$ cat src/rtl/servo_waypoint_seq.sv
// servo_waypoint_seq: steps the slew block through a table of (angle, speed, dwell) waypoints.
// Define SERVO_WAYPOINT_SEQ_TIMEOUT_EN to add a MOVE timeout counter and a FAULT state.
module servo_waypoint_seq #(
    parameter int DEPTH     = 8,
    parameter int ADDR_W    = 3,
    parameter int DWELL_W   = 16,
    parameter int MAX_ANGLE = 180,
    parameter int RST_ANGLE = 60,
    parameter int TIMEOUT_W = 24
) (
    input  logic               clk,
    input  logic               rst,
    input  logic               wr_en,
    input  logic [ADDR_W-1:0]  wr_addr,
    input  logic [7:0]         wr_angle,
    input  logic [1:0]         wr_speed,
    input  logic [DWELL_W-1:0] wr_dwell,
    input  logic [ADDR_W:0]    num_pts,
    input  logic               loop,
    input  logic               start,
    input  logic               stop,
    input  logic [7:0]         pos_in,
    output logic [7:0]         angle_out,
    output logic [1:0]         speed_out,
    output logic               busy,
    output logic               done,
    output logic [ADDR_W-1:0]  cur_idx,
    output logic               fault
);
`ifdef SERVO_WAYPOINT_SEQ_TIMEOUT_EN
    typedef enum logic [2:0] {IDLE, LOAD, MOVE, DWELL, DONE, FAULT} state_t;
    localparam logic [TIMEOUT_W-1:0] TO_LAST = ~TIMEOUT_W'(1);
    logic [TIMEOUT_W-1:0] to_cnt;
`else
    typedef enum logic [2:0] {IDLE, LOAD, MOVE, DWELL, DONE} state_t;
`endif
    localparam logic [7:0]      MAX_A   = 8'(MAX_ANGLE);
    localparam logic [ADDR_W:0] DEPTH_N = (ADDR_W+1)'(DEPTH);
    state_t state, state_n;
    logic [7:0]         angle_mem [DEPTH];
    logic [1:0]         speed_mem [DEPTH];
    logic [DWELL_W-1:0] dwell_mem [DEPTH];
    logic [ADDR_W-1:0]  last;
    logic [ADDR_W:0]    n_pts;
    logic [DWELL_W-1:0] dwell_cnt;
    logic               arrive, rest, go, adv;
    // Table is deliberately unreset; a same-cycle LOAD read sees the pre-write value.
    always_ff @(posedge clk) begin
        if (wr_en) begin
            angle_mem[wr_addr] <= (wr_angle > MAX_A) ? MAX_A : wr_angle;
            speed_mem[wr_addr] <= wr_speed;
            dwell_mem[wr_addr] <= wr_dwell;
        end
    end
    always_comb begin
        arrive = pos_in == angle_out;
        n_pts = (num_pts == '0) ? (ADDR_W+1)'(1) : (num_pts > DEPTH_N) ? DEPTH_N : num_pts;
`ifdef SERVO_WAYPOINT_SEQ_TIMEOUT_EN
        rest = state inside {IDLE, DONE, FAULT};
`else
        rest = state inside {IDLE, DONE};
`endif
        go = rest && start && !stop;
        state_n = state;
        case (state)
            LOAD:    state_n = MOVE;
`ifdef SERVO_WAYPOINT_SEQ_TIMEOUT_EN
            MOVE:    state_n = arrive ? DWELL : (to_cnt == TO_LAST) ? FAULT : MOVE;
`else
            MOVE:    state_n = arrive ? DWELL : MOVE;
`endif
            DWELL:   state_n = (dwell_cnt != '0) ? DWELL : (cur_idx != last || loop) ? LOAD : DONE;
            default: state_n = go ? LOAD : state;
        endcase
        if (stop)
            state_n = IDLE;
        adv = state == DWELL && dwell_cnt == '0 && state_n == LOAD;
    end
    always_ff @(posedge clk or negedge rst) begin
        if (!rst) begin
            state     <= IDLE;
            angle_out <= 8'(RST_ANGLE);
            speed_out <= '0;
            cur_idx   <= '0;
            last      <= '0;
            dwell_cnt <= '0;
            busy      <= 1'b0;
            done      <= 1'b0;
        end else begin
            state <= state_n;
            busy  <= state_n inside {LOAD, MOVE, DWELL};
            done  <= state_n == DONE;
            if (go) begin
                cur_idx <= '0;
                last    <= ADDR_W'(n_pts - (ADDR_W+1)'(1));
            end else if (adv) begin
                cur_idx <= (cur_idx == last) ? '0 : cur_idx + ADDR_W'(1);
            end
            // A stop landing on LOAD keeps the slew target where it was.
            if (state == LOAD && !stop) begin
                angle_out <= angle_mem[cur_idx];
                speed_out <= speed_mem[cur_idx];
            end
            if (state == MOVE && arrive)
                dwell_cnt <= dwell_mem[cur_idx];
            else if (state == DWELL && dwell_cnt != '0)
                dwell_cnt <= dwell_cnt - DWELL_W'(1);
        end
    end
`ifdef SERVO_WAYPOINT_SEQ_TIMEOUT_EN
    always_ff @(posedge clk or negedge rst) begin
        if (!rst) begin
            to_cnt <= '0;
            fault  <= 1'b0;
        end else begin
            to_cnt <= (state == MOVE) ? to_cnt + TIMEOUT_W'(1) : '0;
            fault  <= state_n == FAULT;
        end
    end
`else
    logic unused_to;
    assign unused_to = ^TIMEOUT_W;
    assign fault = 1'b0;
`endif
endmodule

$ cat config.mk
export PLATFORM = asap7
export DESIGN_NAME = servo_waypoint_seq
export DESIGN_NICKNAME = d
export VERILOG_FILES = /design/src/rtl/servo_waypoint_seq.sv
export SDC_FILE = /design/constraint.sdc
export NUM_CORES = 1
export LEC_CHECK = 0
export ABC_AREA = 1
export CAP_MARGIN = 20
export CORE_UTILIZATION = 45
export CORNER = BC
export CTS_BUF_LIST = BUFx4_ASAP7_75t_R BUFx8_ASAP7_75t_R
export CTS_CLUSTER_SIZE = 8
export DETAILED_ROUTE_END_ITERATION = 10
export DONT_BUFFER_PORTS = 1
export MAX_ROUTING_LAYER = M5
export PLACE_DENSITY = 0.73
export SLEW_MARGIN = 40
export SYNTH_ARGS = -nofsm -noshare
export SYNTH_HDL_FRONTEND = slang
export SYNTH_SLANG_ARGS = --single-unit
$ cat constraint.sdc
# times in ps, capacitances in fF
create_clock -name clk -period 640 [get_ports clk]
set_input_delay 96 -clock clk [delete_from_list [all_inputs] [get_ports clk]]
set_output_delay 96 -clock clk [all_outputs]
set_load 1 [all_outputs]
* Word-level counts from Yosys, hierarchy flattened
Memory sizes are Yosys's and may differ from the RTL's. A register that Yosys moved wholly into a read port is not among the register bits. Cells that the tools add are included. W data, S select, Z words.
Word-level totals: memories 3, word-level logic and storage cells 60, register bits 27, output and inout port bits 16, memory bits (writable) 208, input port bits 47
Memory list:
- dwell_mem | depth 8, bits a word 16, read ports 1, clocked after Yosys merged registers in 0, wr ports 1, line 42 | logic [DWELL_W-1:0] dwell_mem [DEPTH];
- angle_mem | depth 8, bits a word 8, read ports 1, clocked after Yosys merged registers in 1, wr ports 1, line 40 | logic [7:0] angle_mem [DEPTH];
- speed_mem | depth 8, bits a word 2, read ports 1, clocked after Yosys merged registers in 1, wr ports 1, line 41 | logic [1:0] speed_mem [DEPTH];
Cells by class: equal/unequal tests 11, reduce and logical (&&, ||, !) cells 19, $lt $le $gt $ge 2, mux-type cells 16, add/sub/neg operators 3
Operators by type and width (number):
- $mux W16 | 2
- $mux W3 | 9
- $logic_not A16 Y1 | 1
- $reduce_bool A16 Y1 | 1
- $sub A16 B1 Y16 const B | 1
- $eq A3 B2 Y1 const B | 4
- $pmux W3 S3 | 1
- $eq A8 B8 Y1 | 1
- $gt A8 B8 Y1 const B | 1
- $mux W8 | 1
- $logic_and A1 B1 Y1 | 7
- $eq A3 B1 Y1 const B | 2
- $eq A3 B3 Y1 const B | 2
- $reduce_bool A2 Y1 | 3
- $gt A4 B4 Y1 const B | 1
- $logic_not A4 Y1 | 1
- $add A3 B1 Y3 const B | 1
- $eq A3 B3 Y1 | 1
- $logic_not A1 Y1 | 3
- $logic_not A3 Y1 | 1
- $mux W1 | 3
- $ne A3 B3 Y1 | 1
- $reduce_bool A3 Y1 | 1
- $sub A3 B1 Y3 const B | 1
- $logic_or A1 B1 Y1 | 1

* Logic depth before layout (Yosys ltp)
Gate-level depths: netlist of the first run.
depth after elaboration 11, mapped depth 12, depth with buffers taken out 11

* Worst setup path before layout of the first run
OpenSTA, ideal clock, no wires.
kind input to register, start point input pos_in[0], end point register dwell_cnt[2], stages on the path 11, setup time 14.7 ps, data required time 625.3 ps, data arrival time 248.4 ps, path slack 377.0 ps, path buffers 2, cells stage by stage XNOR2x2 -> NOR2x1 -> NAND2x1 -> NOR2x1 -> NAND2x1 -> AND2x4 -> BUFx12f -> INVx8 -> BUFx12f -> OAI21x1 -> OA21x2
On the way: word-level cells in the longest chain between the ends 3, elaborated cells on any way between the ends 4, those cells by class 1 x eq/ne; 1 x mux; 2 x reduce/logical
RTL lines:
- start: declaration | line 22 | input logic [7:0] pos_in,
- $eq A8 B8 Y1 * | line 56 | arrive = pos_in == angle_out;
- $logic_and A1 B1 Y1 * | line 104 | if (state == MOVE && arrive)
- $mux W16 / $reduce_bool A2 Y1 (equally long branches)
- end signal: assignment | line 105 | dwell_cnt <= dwell_mem[cur_idx];
- end signal: assignment | line 107 | dwell_cnt <= dwell_cnt - DWELL_W'(1);
- end: declaration | line 45 | logic [DWELL_W-1:0] dwell_cnt;
Mark *: on every way between the ends. The rest lies on a longest branch, timed or not. A chain may end at the register's enable or synchronous reset.

* Final worst setup path of the first run
start point register cur_idx[2], end point output cur_idx[2]
RTL lines:
- start: declaration | line 27 | output logic [ADDR_W-1:0] cur_idx,
- start signal: assignment | line 97 | cur_idx <= (cur_idx == last) ? '0 : cur_idx + ADDR_W'(1);
No word-level cell between the ends.

==> results of run 1 <==
-- Yosys cell counts, drive strengths merged --
master	count	area, sq um
AND2	45	3.995
TIELO	1	0.04374
TIEHI	1	0.04374
AO221	39	5.686
XOR2	12	1.925
NAND3	4	0.6415
OA21	91	9.287
OAI22	21	3.062
AO22	1	0.1312
OR2	3	0.2624
AO32	1	0.1166
DFFHQN	208	60.65
OR3	1	0.08748
AOI22	5	0.7290
NOR2	73	6.561
OAI21	35	4.082
AO21	248	21.70
NOR3	1	0.1604
AOI221	1	0.2041
BUF	94	7.246
AND3	152	13.30
DFFASRHQN	37	14.03
OA22	2	0.2916
NAND2	47	4.228
OA211	15	1.750
XNOR2	9	1.473
AOI21	38	4.432
INV	213	9.462
AND4	5	0.5103
-- state kept, by name (all words and copies together), names as in the netlist --
register	cells
state	3
cur_idx	3
speed_mem	16
done	1
busy	1
angle_out	8
angle_mem	64
last	3
dwell_cnt	16
speed_out	2
dwell_mem	128
-- metal layers --
layer  share of wire [%]  wire length (um)  vias to the layer above  global-route usage [%]
M4                    12               465                       98                   3.063
M3                    47              1798                      777                   18.46
M7                     0                 0                        -                       -
M2                    39              1504                     6694                   23.62
M5                   2.2                86                        0                   1.848
M1                     -                 -                     4642                       -
M6                     0                 0                        0                       -
-- critical path: stages, from the launching register on --
cell         delay [ps]
DFFASRHQNx1          38
BUFx3                33
INVx1                88
-- through the flow --
step / total power [mW] / util (%) / hold WS, ps
final: 1.813 / 47.96 / 8.605
after global routing: 1.864 / 47.96 / 5.228
after CTS: 1.813 / 47.81 / 5.906
after detailed placement: 1.340 / 45.90 / 42.06
after global placement: 1.333 / 45.73 / 42.01
after floorplan: 1.302 / - / 39.55
-- power groups by stage --
stage,clock network (mW),logic [mW],registers [mW]
floorplan,0,0.449,0.853
global placement,0,0.467,0.866
global route,0.506,0.499,0.859
CTS,0.485,0.475,0.853
detailed placement,0,0.473,0.867
finish,0.484,0.476,0.852
-- final cells by class --
type                       instances  area, sq um
sequential                       245        74.68
tie                               38        1.662
fill                            1920        199.4
timing repair buffer              13        1.779
multi-input combinational        849        84.67
clock buffer                      44        6.896
inverter                         213        9.462
tap                              144        4.199
clock inverter                     2       0.4374
-- logic make-up after synthesis --
family / synth area share, %
AO/OA/AOI/OAI: 29.23
XOR/XNOR: 1.929
buffers and inverters: 9.489
flip-flops: 42.41
other: 0.04968
AND/OR/NAND/NOR: 16.89
-- final timing paths --
check	slack, ps	end	start
worst max-delay path	297	cur_idx[2]	cur_idx[2]
min in group clk	27	dwell_mem[1][0]	wr_dwell[0]
worst min register to register	42	last[2]	last[2]
worst min-delay path	9	dwell_cnt[3]	rst
worst max register to register	364	dwell_cnt[4]	cur_idx[2]
max in group asynchronous	589	angle_out[2]	rst
==> results.md, run 1 <==
* Outcome: complete, no violations
* Nets at 1443
* Cell internal pwr at 1.295 mW
* Worst-Margin Slew at 183.1 ps
* Drt total wl at 3855 um
* Port Buffers at 0
* Gr ovfl total at 0
* Post-CTS Hold Fix Bufs at 0
* Longest Clk Path Bufs at 3
* Diode count at 0
* Die height at 21.78 um
* Cell variety after synth at 37
* Final hold violation count at 0
* Clock Pin Slew Worst Setup and Hold Paths at 11 ps
* Die width at 21.78 um
* Worst R2R Path Depth at 6
* Final setup TNS at 0 ps
* Syn Area/Cell at 0.1255 sq um
* Most frequent cells in the layout: AO21x1 (248), INVx1 (211), DFFHQNx1 (208)
* Synth Instances at 1403
* Core area at 383.2 sq um
* Iter 0 DRT Violations at 286
* Placer Congestion at 0.6101
* Clk Latency, worst-skew pair at 72 ps
* Final max-slew violation count at 0
* WP data required at 544 ps
* Clock power share at 26.7%
* Post-place setup slack at 274.7 ps
* Setup bufs post-CTS at 0
* Final number of setup-violating endpoints at 0
* Placed Cells at 1498
* Commonest non-fill, non-tap cell in the layout: AO21x1
* Part of the power in registers at 47.0%
* Number of global-route vias before repair at 10728
* Via count at 12211
* Avg WL per Cell at 2.490 um
* HP Class: in -> async
* Htree depth at 2
* Final std cells w/o fill at 1548
* Setup crit end kind: primary output
* Setup CP Type: reg -> out
* Worst Path Max Fanout at 32
* Register area share after synthesis at 42.41%
* FP Rows at 72
* Post-route ant nets at 0
* Count of warnings emitted by yosys at 1
* First-pass GRT wire length at 5868 um
* Detail Placement HPWL at 2454 um
* Psw at 0.5182 mW
* Worst Setup Slack, final at 297.3 ps
* Total CTS buffers at 36
* Clock Sinks at 245
* Max_cap viols at 0
* CP startpoint kind: register
* CTS tree: built
* Post_cts resized at 0
* Pwr Density at 9865 nW/um^2
* P_leak at 105.7 nW
* GRT Util Overall at 12.51%
* Switch share at 28.58%
* Die area at 474.4 sq um
* Synthesized cell area at 176.1 sq um
* Min Clock Period, post-route at 342.7 ps
* Layout area overhead at 4.372%
* Drc violations at 0
* Slew Limit Headroom at 42.77%
* DRT Pass-1 Iters at 4
* #FFs+latches synth at 245
* Clock Skew at 5.304 ps
* Ports at 63
* Largest net degree at the start of global routing at 63
* Critical Path AT at 247 ps
* Maximum VDD drop at 1.955 mV
* RSZ-0062 raised after global routing: no
* Final instance area at 183.8 sq um
* Clock root buffer: BUFx4
* Share of post-route cells with drive strength above 1 at 17.24%
* DP Area at 175.9 sq um
* Tcrit/Tclk final at 53.55%
* Initial core utilization at 45.96%
* F_max at 2918 MHz
* Comb power frac at 26.3%
* Via density at 7.888
Note: power is estimated with default switching activity, not from simulation.
==> inputs of run 2 (changes only) <==
--- a/config.mk
+++ b/config.mk
@@ -14,7 +14,7 @@
 export DETAILED_ROUTE_END_ITERATION = 10
 export DONT_BUFFER_PORTS = 1
 export MAX_ROUTING_LAYER = M5
-export PLACE_DENSITY = 0.73
+export PLACE_DENSITY = 0.75
 export SLEW_MARGIN = 40
 export SYNTH_ARGS = -nofsm -noshare
 export SYNTH_HDL_FRONTEND = slang
==> constraint.sdc (replaced) <==
# times in ps, capacitances in fF
create_clock -name clk -period 290 [get_ports clk]
set_input_delay 43.5 -clock clk [delete_from_list [all_inputs] [get_ports clk]]
set_output_delay 43.5 -clock clk [all_outputs]
set_load 1 [all_outputs]
==> results.md, run 2 (synthesis gave the netlist of run 1 again) <==
* Outcome: complete, no violations
* Maximum VDD drop at 4.840 mV (+150%)
* Top flop regs: dwell_mem (128), angle_mem (64)
* Diode count at 0 (unchanged)
* Initial core utilization at 45.96% (unchanged)
* Register with the most flip-flops: dwell_mem
* Slew Limit Headroom at 51.76% (+9.0 points)
* DRT Pass-1 Iters at 4 (unchanged)
* Most frequent cells in the layout: AO21x1 (248), INVx1 (211), DFFHQNx1 (208)
* Clock Sinks at 245 (unchanged)
* First-pass GRT wire length at 5906 um (+0.65%)
* Setup crit end kind: register
* Clock Skew at 4.864 ps (-0.4398 ps)
* Avg WL per Cell at 2.385 um (-4.2%)
* Setup bufs post-CTS at 0 (unchanged)
* Hold Path End: angle_mem[0][0]
* Critical Path AT at 306 ps (+60 ps)
* Share of post-route cells with drive strength above 1 at 20.88% (+3.6 points)
* Slowest stage delay, CP at 56 ps (-32 ps)
* Min Clock Period, post-route at 253.7 ps
* Clock Pin Slew Worst Setup and Hold Paths at 10 ps (about the same)
* Tcrit/Tclk final at 87.50%
* Number of global-route vias before repair at 10954 (+2.1%)
* Largest net degree at the start of global routing at 65 (+3.2%)
* Final hold violation count at 0 (unchanged)
* CP cell instances: NAND2x2 > NOR2x2 > NAND2x2 > NOR2x1 > NAND2x1 > NOR2x1 > NAND2x1 > NOR2x1 > NAND2x1 > NAND2x1 > AOI21x1
* Detail Placement HPWL at 2456 um (about the same)
* Via count at 12433 (+1.8%)
* F_max at 3941 MHz
* Die width at 21.78 um (unchanged)
* Htree depth at 2 (unchanged)
* Post_cts resized at 0 (unchanged)
* Placer Congestion at 0.6040 (-1.0%)
* Max_cap viols at 0 (unchanged)
* Hold Crit Depth at 2
* Commonest non-fill, non-tap cell in the layout: AO21x1
* Via density at 7.703 (-2.3%)
* Gr ovfl total at 0 (unchanged)
* HP Class: in -> reg
* FP Rows at 72 (unchanged)
* Worst-Margin Slew at 154.4 ps (-28.78 ps)
* Post-route ant nets at 0 (unchanged)
* Post-CTS Hold Fix Bufs at 48 (+48)
* Final setup TNS at 0 ps (unchanged)
* Final std cells w/o fill at 1614 (+4.3%)
* FF-to-FF Start: dwell_cnt[0]
* Total CTS buffers at 36 (unchanged)
* Clk Latency, worst-skew pair at 71 ps (about the same)
* Drt total wl at 3850 um (-0.13%)
* Worst Hold Launch: wr_angle[0]
* Nets at 1507 (+4.4%)
* Worst R2R Path Depth at 11 (+5)
* P_leak at 109.3 nW (+3.4%)
* Cell mode on critical path: NAND2x1
* Crit-path slowest cell: DFFASRHQNx1
* Die area at 474.4 sq um (unchanged)
* Overall power at 4.032 mW (+120%)
* WP buf/inv at 0 (-2)
* Final number of setup-violating endpoints at 0 (unchanged)
* Final max-slew violation count at 0 (unchanged)
* Core area at 383.2 sq um (unchanged)
* WP data required at 343 ps (-201 ps)
* GRT Util Overall at 12.44% (-0.070 points)
* FF-to-FF End: dwell_cnt[15]
* Drc violations at 0 (unchanged)
* RSZ-0062 raised after global routing: no
* Die height at 21.78 um (unchanged)
* Setup CP Type: reg -> reg
* Placed Cells at 1516 (+1.2%)
* Iter 0 DRT Violations at 318 (+11%)
* Worst Path Max Fanout at 5 (-84%)
* Ports at 63 (unchanged)
* Longest Clk Path Bufs at 3 (unchanged)
* Largest register FFs at 128 (unchanged)
* CTS tree: built
* R2R setup slack at 36 ps (-328 ps)
* Pwr Density at 21440 nW/um^2 (+120%)
* CP startpoint kind: register
* Largest delay share family, worst path: simple AND/OR/NAND/NOR gates
* Port Buffers at 0 (unchanged)
* Layout area overhead at 6.789%
* Clock root buffer: BUFx4
==> run 2: layout make-up <==
type | instances | area, sq um
sequential | 245 | 74.68
timing repair buffer | 77 | 6.299
tie | 38 | 1.662
clock inverter | 3 | 0.2041
multi-input combinational | 849 | 84.61
fill | 1885 | 195.1
inverter | 213 | 9.462
clock buffer | 45 | 6.926
tap | 144 | 4.199
==> run 2: worst register-to-register path: stages (launching register included) <==
cell         delay, ps
DFFASRHQNx1         56
NAND2x2             23
NOR2x2              18
NAND2x2             20
NOR2x1              20
NAND2x1             23
NOR2x1              16
NAND2x1             16
NOR2x1              16
NAND2x1             12
NAND2x1              8
AOI21x1              9
==> run 2: where the power goes <==
group	total, mW	switching [mW]	internal (mW)
clock network	1.06	0.452	0.605
logic	1.09	0.530	0.565
registers	1.88	0.176	1.70
total	4.03	1.16	2.87
==> run 2: per-layer routing <==
layer	GRT usage [%]	up-vias	share of wire, %	wire [um]
M1	-	4772	-	-
M2	23.63	6762	39	1486
M3	18.77	808	47	1820
M4	2.372	91	12	457
M5	1.814	0	2.2	86
M6	-	0	0	0
M7	-	-	0	0
==> run 2: how the worst max path moves through the flow <==
stage	start	to	slack, ps	cells after the start
global route	dwell_cnt[0]	dwell_cnt[15]	25	11
finish	dwell_cnt[0]	dwell_cnt[15]	36	11
floorplan	dwell_cnt[0]	dwell_cnt[15]	58	11
detailed placement	dwell_cnt[0]	dwell_cnt[15]	44	11
global placement	dwell_cnt[0]	dwell_cnt[15]	46	11
CTS	cur_idx[1]	cur_idx[1]	35	2
==> run 2: per-stage QoR <==
| step | setup WS [ps] | hold WS [ps] | cell area [sq um] | util, % |
|---|---|---|---|---|
| 6_report | 36.26 | 3.729 | 188.0 | 49.08 |
| 4_1_cts | 34.72 | 0.4516 | 187.9 | 49.04 |
| 3_5_place_dp | 43.66 | 33.32 | 177.3 | 46.26 |
| 2_1_floorplan | 58.42 | 17.71 | 177.7 | - |
| 5_1_grt | 24.51 | 0.03567 | 188.0 | 49.08 |
| 3_3_place_gp | 46.46 | 33.96 | 177.3 | 46.26 |
==> inputs of run 3 (changes only) <==
--- a/config.mk
+++ b/config.mk
@@ -5,7 +5,6 @@
 export SDC_FILE = /design/constraint.sdc
 export NUM_CORES = 1
 export LEC_CHECK = 0
-export ABC_AREA = 1
 export CAP_MARGIN = 20
 export CORE_UTILIZATION = 45
 export CORNER = BC
@@ -13,8 +12,6 @@
 export CTS_CLUSTER_SIZE = 8
 export DETAILED_ROUTE_END_ITERATION = 10
 export DONT_BUFFER_PORTS = 1
-export MAX_ROUTING_LAYER = M5
-export PLACE_DENSITY = 0.75
 export SLEW_MARGIN = 40
 export SYNTH_ARGS = -nofsm -noshare
 export SYNTH_HDL_FRONTEND = slang
==> results.md, run 3 <==
* Most used DFF post-synth: DFFHQNx1
* Critical Path AT at 211 ps (-96 ps)
* Largest net degree at the start of global routing at 76 (+17%)
* Largest register FFs at 128 (unchanged)
* Top post-synthesis cells by area: DFFHQNx1 (35%), AO21x1 (11%), DFFASRHQNx1 (8.1%)
* Syn Area/Cell at 0.1273 sq um (+1.4%)
* Post-place setup slack at 66.62 ps (+22.95 ps)
* Wire length on M2 at 1642 um (+10%)
* #FFs+latches synth at 245 (unchanged)
* Clock root buffer: BUFx4
* Die width at 21.57 um (-0.99%)
* Part of the power in registers at 46.9% (+0.3 points)
* Combinational family with the most area after synthesis: simple AND/OR/NAND/NOR gates
* Synth Instances at 1353 (-3.6%)
* Cell variety after synth at 41 (+11%)
* Post-synthesis simple-gate area fraction at 23.80% (+6.9 points)
* Worst Path Max Fanout at 28 (+23)
* Final max-slew violation count at 0 (unchanged)
* Most frequent cells after synthesis: AO21x1 (215), DFFHQNx1 (208), INVx1 (146), NAND2x1 (123), OA211x2 (107)
* Post-route ant nets at 0 (unchanged)
* Clock Pin Slew Worst Setup and Hold Paths at 11 ps (about the same)
* Setup crit end kind: primary output
* Layout area overhead at 8.565%
* Comb power frac at 26.8% (-0.4 points)
* Total CTS buffers at 36 (unchanged)
* Cell internal pwr at 2.963 mW (+3.1%)
* Outcome: complete, no violations
* Psw at 1.134 mW (-2.1%)
* Die area at 465.0 sq um (-2.0%)
* RSZ-0062 raised after global routing: no
* Commonest non-fill, non-tap cell in the layout: AO21x1
* Gr ovfl total at 0 (unchanged)
* Worst-Margin Slew at 150.6 ps (-3.721 ps)
* P_leak at 115.0 nW (+5.2%)
* Switch share at 27.67% (-1.0 points)
* Core area at 379.0 sq um (-1.1%)
* Maximum VDD drop at 4.526 mV (-6.5%)
* Longest Clk Path Bufs at 3 (unchanged)
* Number of global-route vias before repair at 10480 (-4.3%)
* Final number of setup-violating endpoints at 0 (unchanged)
* CTS tree: built
* CP startpoint kind: register
* Post-synthesis compound-gate area fraction at 22.53% (-6.7 points)
* Most frequent cells in the layout: AO21x1 (215), DFFHQNx1 (208), INVx1 (146)
* Via count at 11905 (-4.2%)
* Adder-cell share of the synthesized area at 0% (unchanged)
* Avg WL per Cell at 2.357 um (-1.2%)
* Final setup TNS at 0 ps (unchanged)
* Top flop regs: dwell_mem (128), angle_mem (64)
* Yosys top cell by area: DFFHQNx1
* GRT Util Overall at 9.832% (-2.6 points)
* Drt total wl at 3760 um (-2.3%)
* Most frequent cell after synthesis: AO21x1
* Clock Skew at 4.024 ps (-0.8402 ps)
* Min Clock Period, post-route at 254.0 ps (+0.2788 ps)
* Iter 0 DRT Violations at 264 (-17%)
* First-pass GRT wire length at 5747 um (-2.7%)
* Die height at 21.57 um (-0.99%)
* Diode count at 0 (unchanged)
* M3 routed WL at 1755 um (-3.6%)
* WP data required at 247 ps (-96 ps)
* F_max at 3937 MHz (-0.11%)
* Tcrit/Tclk final at 87.59% (+0.096 points)
* Max_cap viols at 0 (unchanged)
* Clock power share at 26.3% (about the same)
* Clock Sinks at 245 (unchanged)
* Synth top area share at 35.21% (+0.76 points)
* Placer Congestion at 0.5488 (-9.1%)
* Register with the most flip-flops: dwell_mem
* Asr flop ratio synth at 15.10% (unchanged)
* Final hold violation count at 0 (unchanged)
* Ports at 63 (unchanged)
* Clk Latency, worst-skew pair at 70 ps (about the same)
* Slew Limit Headroom at 52.93% (+1.2 points)
* HP Class: in -> reg
* Count of warnings emitted by yosys at 1 (unchanged)
* Drc violations at 0 (unchanged)
* Placed Cells at 1467 (-3.2%)
* Nets at 1488 (-1.3%)
* Detail Placement HPWL at 2283 um (-7.1%)
* Share of post-route cells with drive strength above 1 at 30.12% (+9.2 points)
* Setup CP Type: reg -> out
* M4 wire length at 274 um (-40%)
* Port Buffers at 0 (unchanged)
* DRT Pass-1 Iters at 4 (unchanged)
* Register area share after synthesis at 43.35% (+0.94 points)
* Htree depth at 2 (unchanged)
* XOR/XNOR Fraction of Synth Area at 2.488% (+0.56 points)
* Final std cells w/o fill at 1595 (-1.2%)
* Synthesized cell area at 172.3 sq um (-2.2%)
* Worst Setup Slack, final at 35.98 ps (-0.2788 ps)
* Pwr Density at 21910 nW/um^2 (+2.1%)
* FP Rows at 72 (unchanged)
* Setup bufs post-CTS at 0 (unchanged)
* Via density at 7.464 (-3.1%)
* Initial core utilization at 45.46% (-0.50 points)
run 3: cell types whose count changed in the layout (fill, tap and decap cells not counted), sizes merged, moves of 55 or more:
cell,before,now
OR3,1,61
OA21,91,36
NAND2,47,123
AND3,152,33
OA211,15,107
INV,216,147
run 3: power by group through the flow:
stage                     Clock, mW  Combinational [mW]  Sequential (mW)
final                          1.08                1.10             1.92
after CTS                      1.09                1.10             1.92
after detailed placement          0                1.03             1.95
after global placement            0                1.03             1.95
after floorplan                   0               0.966             1.93
after global routing           1.14                1.15             1.94
run 3: logic make-up after synthesis:
kind of cell	after synthesis
DFF	245
buffers and inverters	239
xor gates and xnor gates	26
AOI/OAI and AO/OA	391
other	2
and+or+nand+nor	450
run 3: through the flow:
stage | area [sq um] | utilization [%] | power, mW | hold WS (ps)
global placement | 173.9 | 45.88 | 2.981 | 26.26
detailed placement | 173.9 | 45.88 | 2.986 | 27.26
global route | 187.0 | 49.35 | 4.229 | 0.3940
finish | 187.0 | 49.35 | 4.097 | 4.780
floorplan | 173.8 | - | 2.896 | 17.71
CTS | 186.9 | 49.33 | 4.112 | 0.1037
run 3: final cells by class:
class / count / area [sq um]
Clock buffer: 48 / 7.305
Fill cell: 2014 / 191.9
Inverter: 147 / 6.444
Multi-Input combinational cell: 867 / 84.10
Sequential cell: 245 / 74.68
Tap cell: 144 / 4.199
Tie cell: 38 / 1.662
Timing Repair Buffer: 106 / 8.631
run 3: per-layer routing:
| layer | vias up | global-route usage (%) | share of wire [%] |
|---|---|---|---|
| M1 | 4613 | - | - |
| M5 | 0 | 1.891 | 2.3 |
| M6 | 0 | 0 | 0 |
| M4 | 88 | 1.767 | 7.3 |
| M2 | 6659 | 25.02 | 44 |
| M3 | 545 | 19.33 | 47 |
| M7 | - | 0 | 0 |
run 3: worst max-delay path: stages, from the launching register on:
cell and delay (ps):
DFFASRHQNx1 43, BUFx3 37, INVx1 14, BUFx3 38
run 3: path summary, 6_finish.rpt:
path | startpoint | slack, ps | endpoint | depth (start not counted)
min in group asynchronous | rst | 11 | done | 2
max reg2reg | cur_idx[0] | 55 | dwell_cnt[6] | 6
max in group asynchronous | rst | 226 | angle_out[2] | 2
max | cur_idx[2] | 36 | cur_idx[2] | 3
min | num_pts[2] | 5 | last[2] | 3
min reg2reg | speed_out[0] | 41 | speed_out[0] | 1
run 3: timing repair:
action                                 in CTS  in global routing
endpoints found under the hold margin     234                  2
gates resized for setup                     0                  0
hold buffers                               79                  1
